`config.mk`:
```
export PLATFORM = ihp-sg13g2
export DESIGN_NAME = score_keeper
export DESIGN_NICKNAME = d
export VERILOG_FILES = /design/src/rtl/score_keeper.sv
export SDC_FILE = /design/constraint.sdc
export NUM_CORES = 1
export LEC_CHECK = 0
export BUFFER_PORTS_ARGS = -buffer_cell sg13g2_buf_4
export CAP_MARGIN = 5
export CORE_MARGIN = 20
export CORE_UTILIZATION = 40
export CTS_CLUSTER_SIZE = 7
export DETAILED_ROUTE_END_ITERATION = 16
export RECOVER_POWER = 25
export SYNTH_ARGS = -nofsm -noshare
export SYNTH_HDL_FRONTEND = slang
export SYNTH_SLANG_ARGS = --single-unit
```
`constraint.sdc`:
```
create_clock -name clk -period 4 [get_ports clk]
set_input_delay 0.6 -clock clk [delete_from_list [all_inputs] [get_ports clk]]
set_output_delay 0.6 -clock clk [all_outputs]
set_load 0.02 [all_outputs]
```
`src/rtl/score_keeper.sv`:
```
// rtl/score_keeper.sv - parametrised saturating BCD score counter with optional high-score tracking
// Define SCORE_HISCORE_EN to build the high-score register, comparator and new_record flag.
module score_keeper #(
  parameter int DIGITS = 3,
  parameter int AMT_W  = 4
) (
  input  logic                clk,
  input  logic                reset,
  input  logic                incr,
  input  logic [AMT_W-1:0]    amount,
  input  logic                clear,
  input  logic                game_over,
  output logic [4*DIGITS-1:0] score_bcd,
  output logic [4*DIGITS-1:0] hiscore_bcd,
  output logic                saturated,
  output logic                new_record
);

  localparam int W = 4 * DIGITS;
  localparam logic [W-1:0] ALL_NINES = {DIGITS{4'h9}};

  logic          incr_q;
  logic          incr_armed;
  logic          inc_ev;
  logic [31:0]   amount_ext;
  logic [3:0]    amt;
  logic [3:0]    carry;
  logic [4:0]    digit_sum;
  logic [W-1:0]  sum_bcd;
  logic          carry_out;

  // incr_armed blocks an event from an incr that was already high when reset released
  assign inc_ev     = incr & ~incr_q & incr_armed;
  assign amount_ext = 32'(amount);
  assign amt        = (amount_ext > 32'd9) ? 4'd9 : amount_ext[3:0];

  always_comb begin
    sum_bcd   = '0;
    digit_sum = '0;
    carry     = amt;
    for (int i = 0; i < DIGITS; i++) begin
      digit_sum = {1'b0, score_bcd[4*i +: 4]} + {1'b0, carry};
      if (digit_sum > 5'd9) begin
        sum_bcd[4*i +: 4] = digit_sum[3:0] - 4'd10;
        carry             = 4'd1;
      end else begin
        sum_bcd[4*i +: 4] = digit_sum[3:0];
        carry             = 4'd0;
      end
    end
    carry_out = carry[0];
  end

  always_ff @(posedge clk or posedge reset) begin
    if (reset) begin
      score_bcd  <= '0;
      saturated  <= 1'b0;
      incr_q     <= 1'b0;
      incr_armed <= 1'b0;
    end else begin
      incr_q     <= incr;
      incr_armed <= incr_armed | ~incr;
      if (clear) begin
        score_bcd <= '0;
        saturated <= 1'b0;
      end else if (inc_ev) begin
        if (carry_out) begin
          score_bcd <= ALL_NINES;
          saturated <= 1'b1;
        end else begin
          score_bcd <= sum_bcd;
        end
      end
    end
  end

`ifdef SCORE_HISCORE_EN
  logic go_q;
  logic go_ev;

  assign go_ev = game_over & ~go_q;

  // Commit compares the registered (pre-increment, pre-clear) score
  always_ff @(posedge clk or posedge reset) begin
    if (reset) begin
      go_q        <= 1'b0;
      hiscore_bcd <= '0;
      new_record  <= 1'b0;
    end else begin
      go_q <= game_over;
      if (clear)
        new_record <= 1'b0;
      if (go_ev) begin
        if (score_bcd > hiscore_bcd) begin
          hiscore_bcd <= score_bcd;
          new_record  <= 1'b1;
        end else begin
          new_record  <= 1'b0;
        end
      end
    end
  end
`else
  logic unused_game_over;

  assign unused_game_over = game_over;
  assign hiscore_bcd      = '0;
  assign new_record       = 1'b0;
`endif

endmodule

```
=== After elaboration in Yosys (flattened, before gate mapping) ===
Cells that the tools add are included.

* $add $sub $neg: 6
* Bitwise logic cells: 5
* Reductions and logical operators: 3
* Equality and inequality tests: 0
* Divide/modulo/power cells: 0
* $mul: 0
* Muxes and demuxes: 13
* Shift-type cells: 0
* Magnitude comparators: 4

{| class="wikitable"
|+ Operators with widths
! operator !! number
|-
| 2-to-1 mux 12 bit || 3
|-
| 2-to-1 mux 4 bit || 4
|-
| adder 4 x 4 -> 5 bit || 3
|-
| > comparator 5 x 4 -> 1 bit (second input constant) || 3
|-
| subtractor 4 bit (second input constant) || 3
|-
| 2-to-1 mux 1 bit || 6
|-
| > comparator 4 bit (second input constant) || 1
|-
| nonzero test 2 bit || 2
|-
| bitwise AND 1 bit || 2
|-
| NOT 1 bit || 2
|-
| AND reduction 2 bit || 1
|-
| bitwise OR 1 bit || 1
|}

* Bits in registers: 15
* Memories kept: 0
* Output and inout bits: 26
* ROM bits: 0
* RAM bits: 0
* Logic and storage cells: 35
* Latch bits: 0

=== Longest topological paths before layout ===
Gate-level depths: netlist (run 1).

* Depth in word-level cells: 14
* Gate-level depth with buffers: 12
* Mapped depth without buffers: 9

=== Worst setup path after synthesis (run 1) ===
Ideal clock, no wire load.

* Path kind: input to register
* Start point: in amount[2]
* End point: reg score_bcd[7]
* Path slack: 2.001 ns
* Stages on the path: 11
* Setup time: 0.139 ns
* Arrival: 1.860 ns
* Cell sequence: buf_8 -> o21ai_1 -> a21o_2 -> nor2_1 -> mux2_1 -> nor4_2 -> a21o_1 -> a21o_1 -> buf_4 -> nor2_1 -> a221oi_1

* Cells in the longest elaborated chain, start to end: 14
* Elaborated cells on any way between the ends: 16

{| class="wikitable"
|+ Ends and longest elaborated chain
! element !! line !! source
|-
| from (decl) || 10 || <nowiki>input logic [AMT_W-1:0] amount,</nowiki>
|-
| > comparator 4 bit || 35 || <nowiki>assign amt = (amount_ext > 32'd9) ? 4'd9 : amount_ext[3:0];</nowiki>
|-
| 2-to-1 mux 4 bit (*) || 35 ||
|-
| adder 4 x 4 -> 5 bit (*) || 42 || <nowiki>digit_sum = {1'b0, score_bcd[4*i +: 4]} + {1'b0, carry};</nowiki>
|-
| > comparator 5 x 4 -> 1 bit (*) || 43 || <nowiki>if (digit_sum > 5'd9) begin</nowiki>
|-
| 2-to-1 mux 1 bit (*) || 43 ||
|-
| adder 4 x 4 -> 5 bit (*) || 42 ||
|-
| > comparator 5 x 4 -> 1 bit || 43 ||
|-
| 2-to-1 mux 1 bit || 43 ||
|-
| adder 4 x 4 -> 5 bit || 42 ||
|-
| > comparator 5 x 4 -> 1 bit || 43 ||
|-
| 2-to-1 mux 1 bit || 43 ||
|-
| 2-to-1 mux 12 bit (*) || 67 || <nowiki>if (carry_out) begin</nowiki>
|-
| 2-to-1 mux 12 bit (*) || 66 || <nowiki>end else if (inc_ev) begin</nowiki>
|-
| 2-to-1 mux 12 bit (*) || 63 || <nowiki>if (clear) begin</nowiki>
|-
| to (signal assigned) || 71 || <nowiki>score_bcd <= sum_bcd;</nowiki>
|-
| to (decl) || 13 || <nowiki>output logic [4*DIGITS-1:0] score_bcd,</nowiki>
|}

Every way passes the cells marked *; elsewhere a longest branch is shown, timed or not. The select of a mux whose other input is x is not followed.
A chain may end at the register's enable or synchronous reset.

=== Worst setup path in the final report (run 1) ===
* Start point: in amount[3]
* End point: reg score_bcd[7]

The elaborated chain is that of the path after synthesis.

==> impl_metrics.csv, run 1 <==
group,metric,value,unit
timing,slew_headroom,89.4,%
route,detail-route-antenna-nets,0,
clock_network,clk_latency,0.18,ns
timing,drv_fanout,0,
clock_network,post_cts.repair.setup_buffers,0,
critical_path,critical_path.startpoint,"amount[3]",
critical_path,crit_slowest_cell,"a21o_1",
place,dpl-instance-area,2830,µm²
clock_network,numCtsBuffers,5,
synthesis,ys_ff_latch,15,
place,port_buffers,20,
clock_network,cts_hold_buf,0,
timing,fin_worst_skew,0.00389,ns
synthesis,synth-seq-area-share,28.5,%
timing,slew_violations,0,
floorplanning,io_pins,35,
synthesis,synthTopCellsByArea,"dfrbpq_1, a21oi_1, o21ai_1, nor2_1, buf_1",
route,wl_per_cell,21.5,µm
route,wl,4.97,mm
route,vias,1414,
critical_path,worstPathRequired,4.04,ns
timing,fin_crit,2.20,ns
floorplanning,die_h,120,µm
floorplanning,core_area,6060,µm²
layout,area_growth,12.2,%
hold_path,hp-start,"saturated",
timing,max_freq,0.455,GHz
clock_network,clkTransAtPathRegs,0.03,ns
layout,num-fill-cells,386,
critical_path,start_kind,"primary input",
critical_path,worstPathArrival,2.24,ns
timing,hold_viol,0,
route,viasPerCell,6.12,
synthesis,synth_top_flop_cell,"dfrbpq_1",
critical_path,criticalPathCategory,"primary input to flop",
route,drc,0,
global_routing,grt_overflow,0,
critical_path,worstPathMaxFanout,8,
synthesis,synthCells,205,
place,gp_congestion,0.484,
critical_path,crit_chain,"buf_4 > buf_1 > a21oi_1 > a21oi_1 > or2_1 > buf_1 > a21oi_1 > nor3_2 > a21o_1 > a21o_1 > nor2_1 > a221oi_1",
power,leakagePower,208,nW
critical_path,crit_buf_inv,3,
critical_path,crit_top_cell,"a21oi_1",
run,maxCapViolations,0,
global_routing,grt_pass1_wl,8.18,mm
critical_path,cp_slowest_stage_delay,0.22,ns
timing,setup_viol,0,
synthesis,avgSynthCellArea,12.6,µm²
timing,rsz0062_at_grt,"no",
synthesis,ys_types,33,
clock_network,clk_path_buf_depth,2,
synthesis,synth_common_cells,"a21oi_1, nor2_1, buf_1, o21ai_1, dfrbpq_1",
route,maxUsedRoutingLayer,"Metal4",
critical_path,setup.worst_path.end_class,"flop",
synthesis,synth_area,2580,µm²
clock_network,clock-sinks,15,
critical_path,critPathTopFamily,"compound AO/OA/AOI/OAI gates",
timing,worst_pin_slew,0.266,ns
hold_path,worstHoldPathType,"flop to flop",
layout,num_antenna_cells,0,
global_routing,grt_pass1_vias,1423,
timing,fin_crit_sh,54.9,%
route,wl_metal3,2.31,mm
route,drt-metal2-wl,2.59,mm
global_routing,grt_max_degree,9,
timing,setup_tns,0,ns
power,vdd_drop_max,912,µV
layout,nets,241,
route,firstDrtPassIters,5,
power,power_density,131,nW/µm²
layout,design_area,2900,µm²
global_routing,antenna_found_initial,0,
floorplanning,num_rows,20,
floorplanning,die_area,14500,µm²
synthesis,yosysTopAreaCell,"dfrbpq_1",
floorplanning,die-width,120,µm
synthesis,synth_warnings,1,
synthesis,yosysTopAreaCellShare,28.5,%
layout,drive_above_1_share,13.9,%
clock_network,htreeDepth,2,
global_routing,globalRouteTotalUtil,4.93,%
clock_network,cts-resized-gates,0,
clock_network,cts_tree,"done",
critical_path,reg2reg_from,"score_bcd[0]",
route,first_iter_violations,83,
status,outcome,"complete, no violations",
route,metal4WireLength,72,µm
place,dpl.hpwl,4.05,mm
floorplanning,num_tap_cells,0,
clock_network,clockRootBuffer,"buf_4",
floorplanning,initial_core_util,42.6,%
[sequential cells by signal (all words and copies together), names as in the netlist]
signal,cells
incr_armed,1
incr_q,1
saturated,1
score_bcd,12
[stage by stage]
step	power [mW]	std cells	hold slack, ns	utilization (%)	setup WS [ns]
2_1_floorplan	0.281	217	0.262	-	2.00
3_3_place_gp	0.301	225	0.276	46.6	1.63
3_5_place_dp	0.302	225	0.278	46.6	1.61
4_1_cts	0.382	231	0.290	47.9	1.80
5_1_grt	0.399	231	0.308	47.8	1.59
6_report	0.380	231	0.282	47.8	1.80
[cells in the final DEF, fill, tap and decap left out, types with 4 or more instances in the layout]
cell type  Yosys  routed
and2_1         4       4
a21o_1        10      10
nand2_1       11      11
tielo          1      13
buf_1         19      12
inv_1         12      13
nor3_1         6       6
dfrbpq_1      15      15
nor2_1        22      22
nor4_2         4       4
nand2b_1       4       4
a221oi_1       4       4
o21ai_1       19      19
nand3_1       10      10
buf_4          2      22
a21oi_1       22      22
nor4_1         7       7
or2_1          8       8
[kinds of logic after synthesis]
family                    count (synthesis)  synth area share (%)
AOI/OAI and AO/OA                        59                  23.5
xor gates and xnor gates                  1                 0.562
buffers and inverters                    35                  10.8
DFF                                      15                  28.5
muxes                                     3                  2.11
other                                     1                 0.281
and+or+nand+nor                          91                  34.2
[power by group]
part	internal [mW]	switching (mW)
clock network	0.0464	0.0335
logic	0.0332	0.0548
registers	0.208	0.00438
total	0.287	0.0927
[layer usage]
| metal | track usage [%] | up-vias |
|---|---|---|
| Metal1 | - | 766 |
| Metal2 | 11.7 | 627 |
| Metal3 | 8.39 | 21 |
| Metal4 | 0 | 0 |
| Metal5 | 0 | - |
[worst min-delay path: stages, from the launching register on]
cell and delay, ns:
dfrbpq_1 0.17, a21oi_1 0.04, nor2_1 0.03
[cell type report]
type / count / area [µm²] / area share, %
timing repair buffer: 31 / 363 / 12.5
multi-input combinational: 154 / 1560 / 53.9
clock buffer: 5 / 72.6 / 2.51
sequential: 15 / 735 / 25.4
inverter: 12 / 65.3 / 2.26
tie: 13 / 94.3 / 3.26
clock inverter: 1 / 5.44 / 0.188
[path summary, 6_finish.rpt]
check                               end  depth (start not counted)  slack [ns]
min in group asynchronous    incr_armed                          2        0.92
max in group asynchronous  score_bcd[1]                          3        2.79
min                           saturated                          2        0.28
max                        score_bcd[7]                         12        1.80
min reg2reg                   saturated                          2        0.28
max reg2reg                score_bcd[7]                         10        2.10
Power figures use the tool's default switching activity.
==> inputs of run 2 (changes only) <==
Clock period 4 ns to 2 ns, I/O delays scaled along.
==> impl_metrics.csv, run 2 (synthesis results as in run 1) <==
group,metric,value,unit
place,numPlacedInstances,226,
clock_network,clk_latency,0.18,ns
global_routing,globalRouteTotalUtil,5.08,%
power,leakagePower,207,nW
floorplanning,die_area,14500,µm²
route,vias,1430,
power,vdd_drop_max,2160,µV
layout,stdcell_count,232,
global_routing,grt_pass1_wl,8.33,mm
clock_network,cts-resized-gates,0,
critical_path,worstPathRequired,2.04,ns
layout,largest-register,"score_bcd",
clock_network,cts_hold_buf,0,
clock_network,numCtsBuffers,5,
floorplanning,io_pins,35,
route,wl_metal3,2.36,mm
run,maxCapViolations,0,
route,wl_per_cell,22.2,µm
layout,post-route-util,47.9,%
timing,fin_crit_sh,89.3,%
timing,setup_tns,0,ns
critical_path,ff2ff_setup_slack,0.21,ns
route,viasPerCell,6.16,
layout,largest_reg_flops,12,
clock_network,clock-sinks,15,
layout,design_area,2900,µm²
power,power_density,265,nW/µm²
floorplanning,die_h,120,µm
timing,drv_fanout,0,
global_routing,antenna_found_initial,0,
route,first_iter_violations,45,
critical_path,crit_path_end,"score_bcd[7]",
route,wl,5.14,mm
clock_network,htreeDepth,2,
timing,slew_headroom,88.9,%
timing,slew_violations,0,
hold_path,worstHoldPathType,"flop to flop",
global_routing,grt_max_degree,9,
timing,holdWs,0.285,ns
floorplanning,initial_core_util,42.6,%
floorplanning,num_rows,20,
critical_path,r2r_end,"score_bcd[7]",
layout,num_antenna_cells,0,
floorplanning,num_tap_cells,0,
timing,worst_pin_slew,0.278,ns
critical_path,setup.worst_path.end_class,"flop",
critical_path,start_kind,"flop",
layout,area_growth,12.4,%
route,drc,0,
critical_path,criticalPathCategory,"flop to flop",
timing,fin_ws,0.214,ns
critical_path,worstPathMaxFanout,8,
layout,nets,242,
place,gp_congestion,0.483,
route,drt-metal2-wl,2.74,mm
global_routing,grt_overflow,0,
place,dpl-instance-area,2830,µm²
route,detail-route-antenna-nets,0,
status,outcome,"complete, no violations",
route,firstDrtPassIters,4,
critical_path,critical_path.startpoint,"score_bcd[0]",
timing,max_freq,0.560,GHz
layout,mostFrequentLayoutCells,"a21oi_1, nor2_1, buf_4",
timing,rsz0062_at_grt,"no",
clock_network,post_cts.repair.setup_buffers,0,
timing,hold_viol,0,
global_routing,grt_pass1_vias,1417,
place,dpl.hpwl,4.12,mm
critical_path,worstPathArrival,1.83,ns
route,metal4WireLength,42,µm
place,port_buffers,20,
power,total_power,769,µW
clock_network,cts_tree,"done",
place,pre_cts_ws,0.132,ns
clock_network,clockRootBuffer,"buf_4",
critical_path,reg2reg_from,"score_bcd[0]",
timing,fin_worst_skew,0.00327,ns
layout,drive_above_1_share,13.8,%
timing,fin_crit,1.79,ns
timing,setup_viol,0,
clock_network,clk_path_buf_depth,2,
floorplanning,core_area,6060,µm²
critical_path,rr_worst_depth,9,
clock_network,clkTransAtPathRegs,0.04,ns
layout,num-fill-cells,386,
floorplanning,die-width,120,µm
## run 2: cell count changes in the layout (fill, tap and decap cells not counted)
cell   delta
buf_1     +1
## run 2: critical path: stages, from the launching register on
cell and delay [ns]:
dfrbpq_1 0.27, o21ai_1 0.10, a21o_2 0.17, nor2_1 0.14, mux2_1 0.22, nor4_2 0.14
a21o_1 0.16, a21o_1 0.22, nor2_1 0.09, a221oi_1 0.14
## run 2: layer usage
metal	vias to the layer above	part of all wire [%]	GRT usage [%]
Metal5	-	0	0
Metal4	0	0.82	0
Metal3	14	46	8.41
Metal2	649	53	12.4
Metal1	767	-	-
## run 2: where the power goes
group | internal, mW | switching [mW]
combinational | 0.0679 | 0.111
clock | 0.0929 | 0.0716
sequential | 0.416 | 0.0101
total | 0.576 | 0.193
## run 2: how the worst min path moves through the flow
stage          startpoint         end  cells past startpoint  slack (ns)
2_1_floorplan  incr_armed  incr_armed                      1        0.26
3_3_place_gp   incr_armed  incr_armed                      1        0.28
3_5_place_dp   incr_armed  incr_armed                      1        0.28
4_1_cts              incr      incr_q                      1        0.20
5_1_grt        incr_armed  incr_armed                      1        0.29
6_report       incr_armed  incr_armed                      1        0.29
## run 2: cell type report
type | instances | area [µm²] | share of cell area (%)
inverter | 12 | 65.3 | 2.25
timing repair buffer | 32 | 370 | 12.8
clock buffer | 5 | 72.6 | 2.50
sequential | 15 | 735 | 25.3
multi-input combinational | 154 | 1560 | 53.7
clock inverter | 1 | 5.44 | 0.188
tie | 13 | 94.3 | 3.25
==> inputs of run 3 (changes only) <==
Settings changed: ABC_AREA set to 1, PLACE_DENSITY set to 0.67.
==> impl_metrics.csv, run 3 <==
group,metric,value,unit
status,outcome,"complete, no violations",
clock_network,numCtsBuffers,5,
power,leakagePower,144,nW
clock_network,cts_tree,"done",
place,pre_cts_ws,0.148,ns
critical_path,critical_path.startpoint,"score_bcd[1]",
floorplanning,num_tap_cells,0,
layout,multi_input_comb_area,914,µm²
timing,hold_viol,0,
route,wl,3.72,mm
clock_network,clk_latency,0.19,ns
timing,setup_tns,0,ns
layout,num_antenna_cells,0,
floorplanning,die-width,108,µm
critical_path,setup.worst_path.end_class,"flop",
timing,fin_crit,1.66,ns
clock_network,cts_hold_buf,0,
route,viasPerCell,5.24,
global_routing,grt_pass1_wl,5.59,mm
synthesis,yosysTopAreaCellShare,39.9,%
layout,design_area,2200,µm²
global_routing,grt_max_degree,9,
synthesis,ys_ff_latch,15,
critical_path,criticalPathCategory,"flop to flop",
hold_path,hp-start,"incr",
clock_network,clockRootBuffer,"buf_2",
timing,fin_crit_sh,82.8,%
layout,drive_above_1_share,23.8,%
global_routing,grt_overflow,0,
layout,area_growth,19.4,%
layout,largest-register,"score_bcd",
layout,regArea,735,µm²
timing,max_freq,0.604,GHz
layout,post-route-util,50.6,%
floorplanning,num_rows,17,
power,total_power,674,µW
route,first_iter_violations,55,
critical_path,start_kind,"flop",
critical_path,worstPathRequired,2.07,ns
global_routing,grt_pass1_vias,929,
timing,setup_viol,0,
critical_path,worstPathArrival,1.73,ns
timing,holdWs,0.212,ns
layout,nets,182,
timing,rsz0062_at_grt,"no",
route,vias,901,
clock_network,htreeDepth,2,
place,numPlacedInstances,166,
synthesis,yosysTopAreaCell,"dfrbpq_1",
synthesis,synthCells,143,
synthesis,synth_warnings,1,
global_routing,antenna_found_initial,0,
synthesis,avgSynthCellArea,12.9,µm²
place,dpl.hpwl,2.99,mm
floorplanning,io_pins,35,
layout,final_common_cell,"nand2_1",
layout,stdcell_count,172,
timing,fin_worst_skew,0.00768,ns
clock_network,clk_path_buf_depth,2,
floorplanning,core_area,4350,µm²
floorplanning,initial_core_util,42.4,%
synthesis,synth-seq-area-share,39.9,%
floorplanning,die_h,108,µm
layout,num-fill-cells,270,
synthesis,synth_area,1840,µm²
clock_network,clkTransAtPathRegs,0.05,ns
timing,slew_violations,0,
route,drc,0,
synthesis,yosys.cell_count.top_type,"nand2_1",
place,gp_congestion,0.508,
critical_path,worstPathMaxFanout,5,
clock_network,post_cts.repair.setup_buffers,0,
route,firstDrtPassIters,4,
global_routing,globalRouteTotalUtil,4.64,%
clock_network,cts-resized-gates,0,
place,port_buffers,20,
route,wl_per_cell,21.6,µm
synthesis,synthTopCellsByArea,"dfrbpq_1, nand2_1, nand3_1, nand2_2, buf_1",
layout,largest_reg_flops,12,
critical_path,reg2reg_from,"score_bcd[1]",
place,dpl-instance-area,2160,µm²
synthesis,synth_common_cells,"nand2_1, nand3_1, dfrbpq_1, inv_1, buf_1",
synthesis,synth_top_flop_cell,"dfrbpq_1",
power,power_density,306,nW/µm²
timing,worst_pin_slew,0.267,ns
hold_path,worstHoldPathType,"primary input to flop",
layout,mostFrequentLayoutCells,"nand2_1, nand3_1, buf_4",
timing,drv_fanout,0,
clock_network,clock-sinks,15,
timing,slew_headroom,89.4,%
run,maxCapViolations,0,
route,detail-route-antenna-nets,0,
power,vdd_drop_max,2680,µV
floorplanning,die_area,11600,µm²
synthesis,ys_types,22,
timing,fin_ws,0.344,ns
[run 3: changes by cell type after synthesis, sizes merged, moves of 8 or more]
cell | previous run | this run
o21ai | 19 | 4
a21oi | 23 | 9
nand3 | 10 | 19
buf | 23 | 13
nor2 | 23 | 9
or2 | 8 | 0
nor4 | 11 | 0
nand2 | 11 | 35
a21o | 11 | 0
nor3 | 9 | 1
[run 3: worst paths after layout]
path | end | slack (ns) | cells after the start
min in group asynchronous | score_bcd[6] | 0.54 | 2
min | incr_q | 0.21 | 1
min reg2reg | incr_armed | 0.29 | 1
max reg2reg | score_bcd[4] | 0.34 | 15
max in group asynchronous | saturated | 0.99 | 4
max | score_bcd[4] | 0.34 | 15
[run 3: final cells by class]
| cell class | count | share of cell area, % |
|---|---|---|
| multi-input combinational | 98 | 41.5 |
| sequential | 15 | 33.4 |
| timing repair buffer | 24 | 14.3 |
| tie | 13 | 4.29 |
| inverter | 16 | 4.20 |
| clock buffer | 5 | 2.06 |
| clock inverter | 1 | 0.247 |
[run 3: per-layer routing]
layer   up-vias  routed length, µm  GRT usage [%]
Metal1      504                  -              -
Metal3       10               1520           6.67
Metal2      387               2150           12.6
Metal5        -                  0              0
Metal4        0                 44              0
[run 3: worst max-delay path, cell delays in order (launching register included)]
cell	delay (ns)
dfrbpq_1	0.22
nand3_1	0.13
nor2b_2	0.12
nand2_2	0.04
nand2_2	0.06
xnor2_1	0.12
nand2_2	0.10
nand2_2	0.06
nand2_2	0.09
nand2_2	0.05
nand3_1	0.13
nand3_1	0.10
nand2_2	0.08
nand3_1	0.08
buf_2	0.12
nand2_1	0.05
[run 3: logic make-up after synthesis]
group / count (synthesis) / synth area share, %
and+or+nand+nor: 77 / 37.0
buffers and inverters: 29 / 10.1
DFF: 15 / 39.9
AOI/OAI and AO/OA: 15 / 7.87
xor gates and xnor gates: 6 / 4.72
other: 1 / 0.394
[run 3: power by group]
| part | internal, mW | switching, mW | total, mW |
|---|---|---|---|
| logic | 0.0502 | 0.0797 | 0.130 |
| clock network | 0.0508 | 0.0678 | 0.119 |
| registers | 0.417 | 0.00862 | 0.426 |
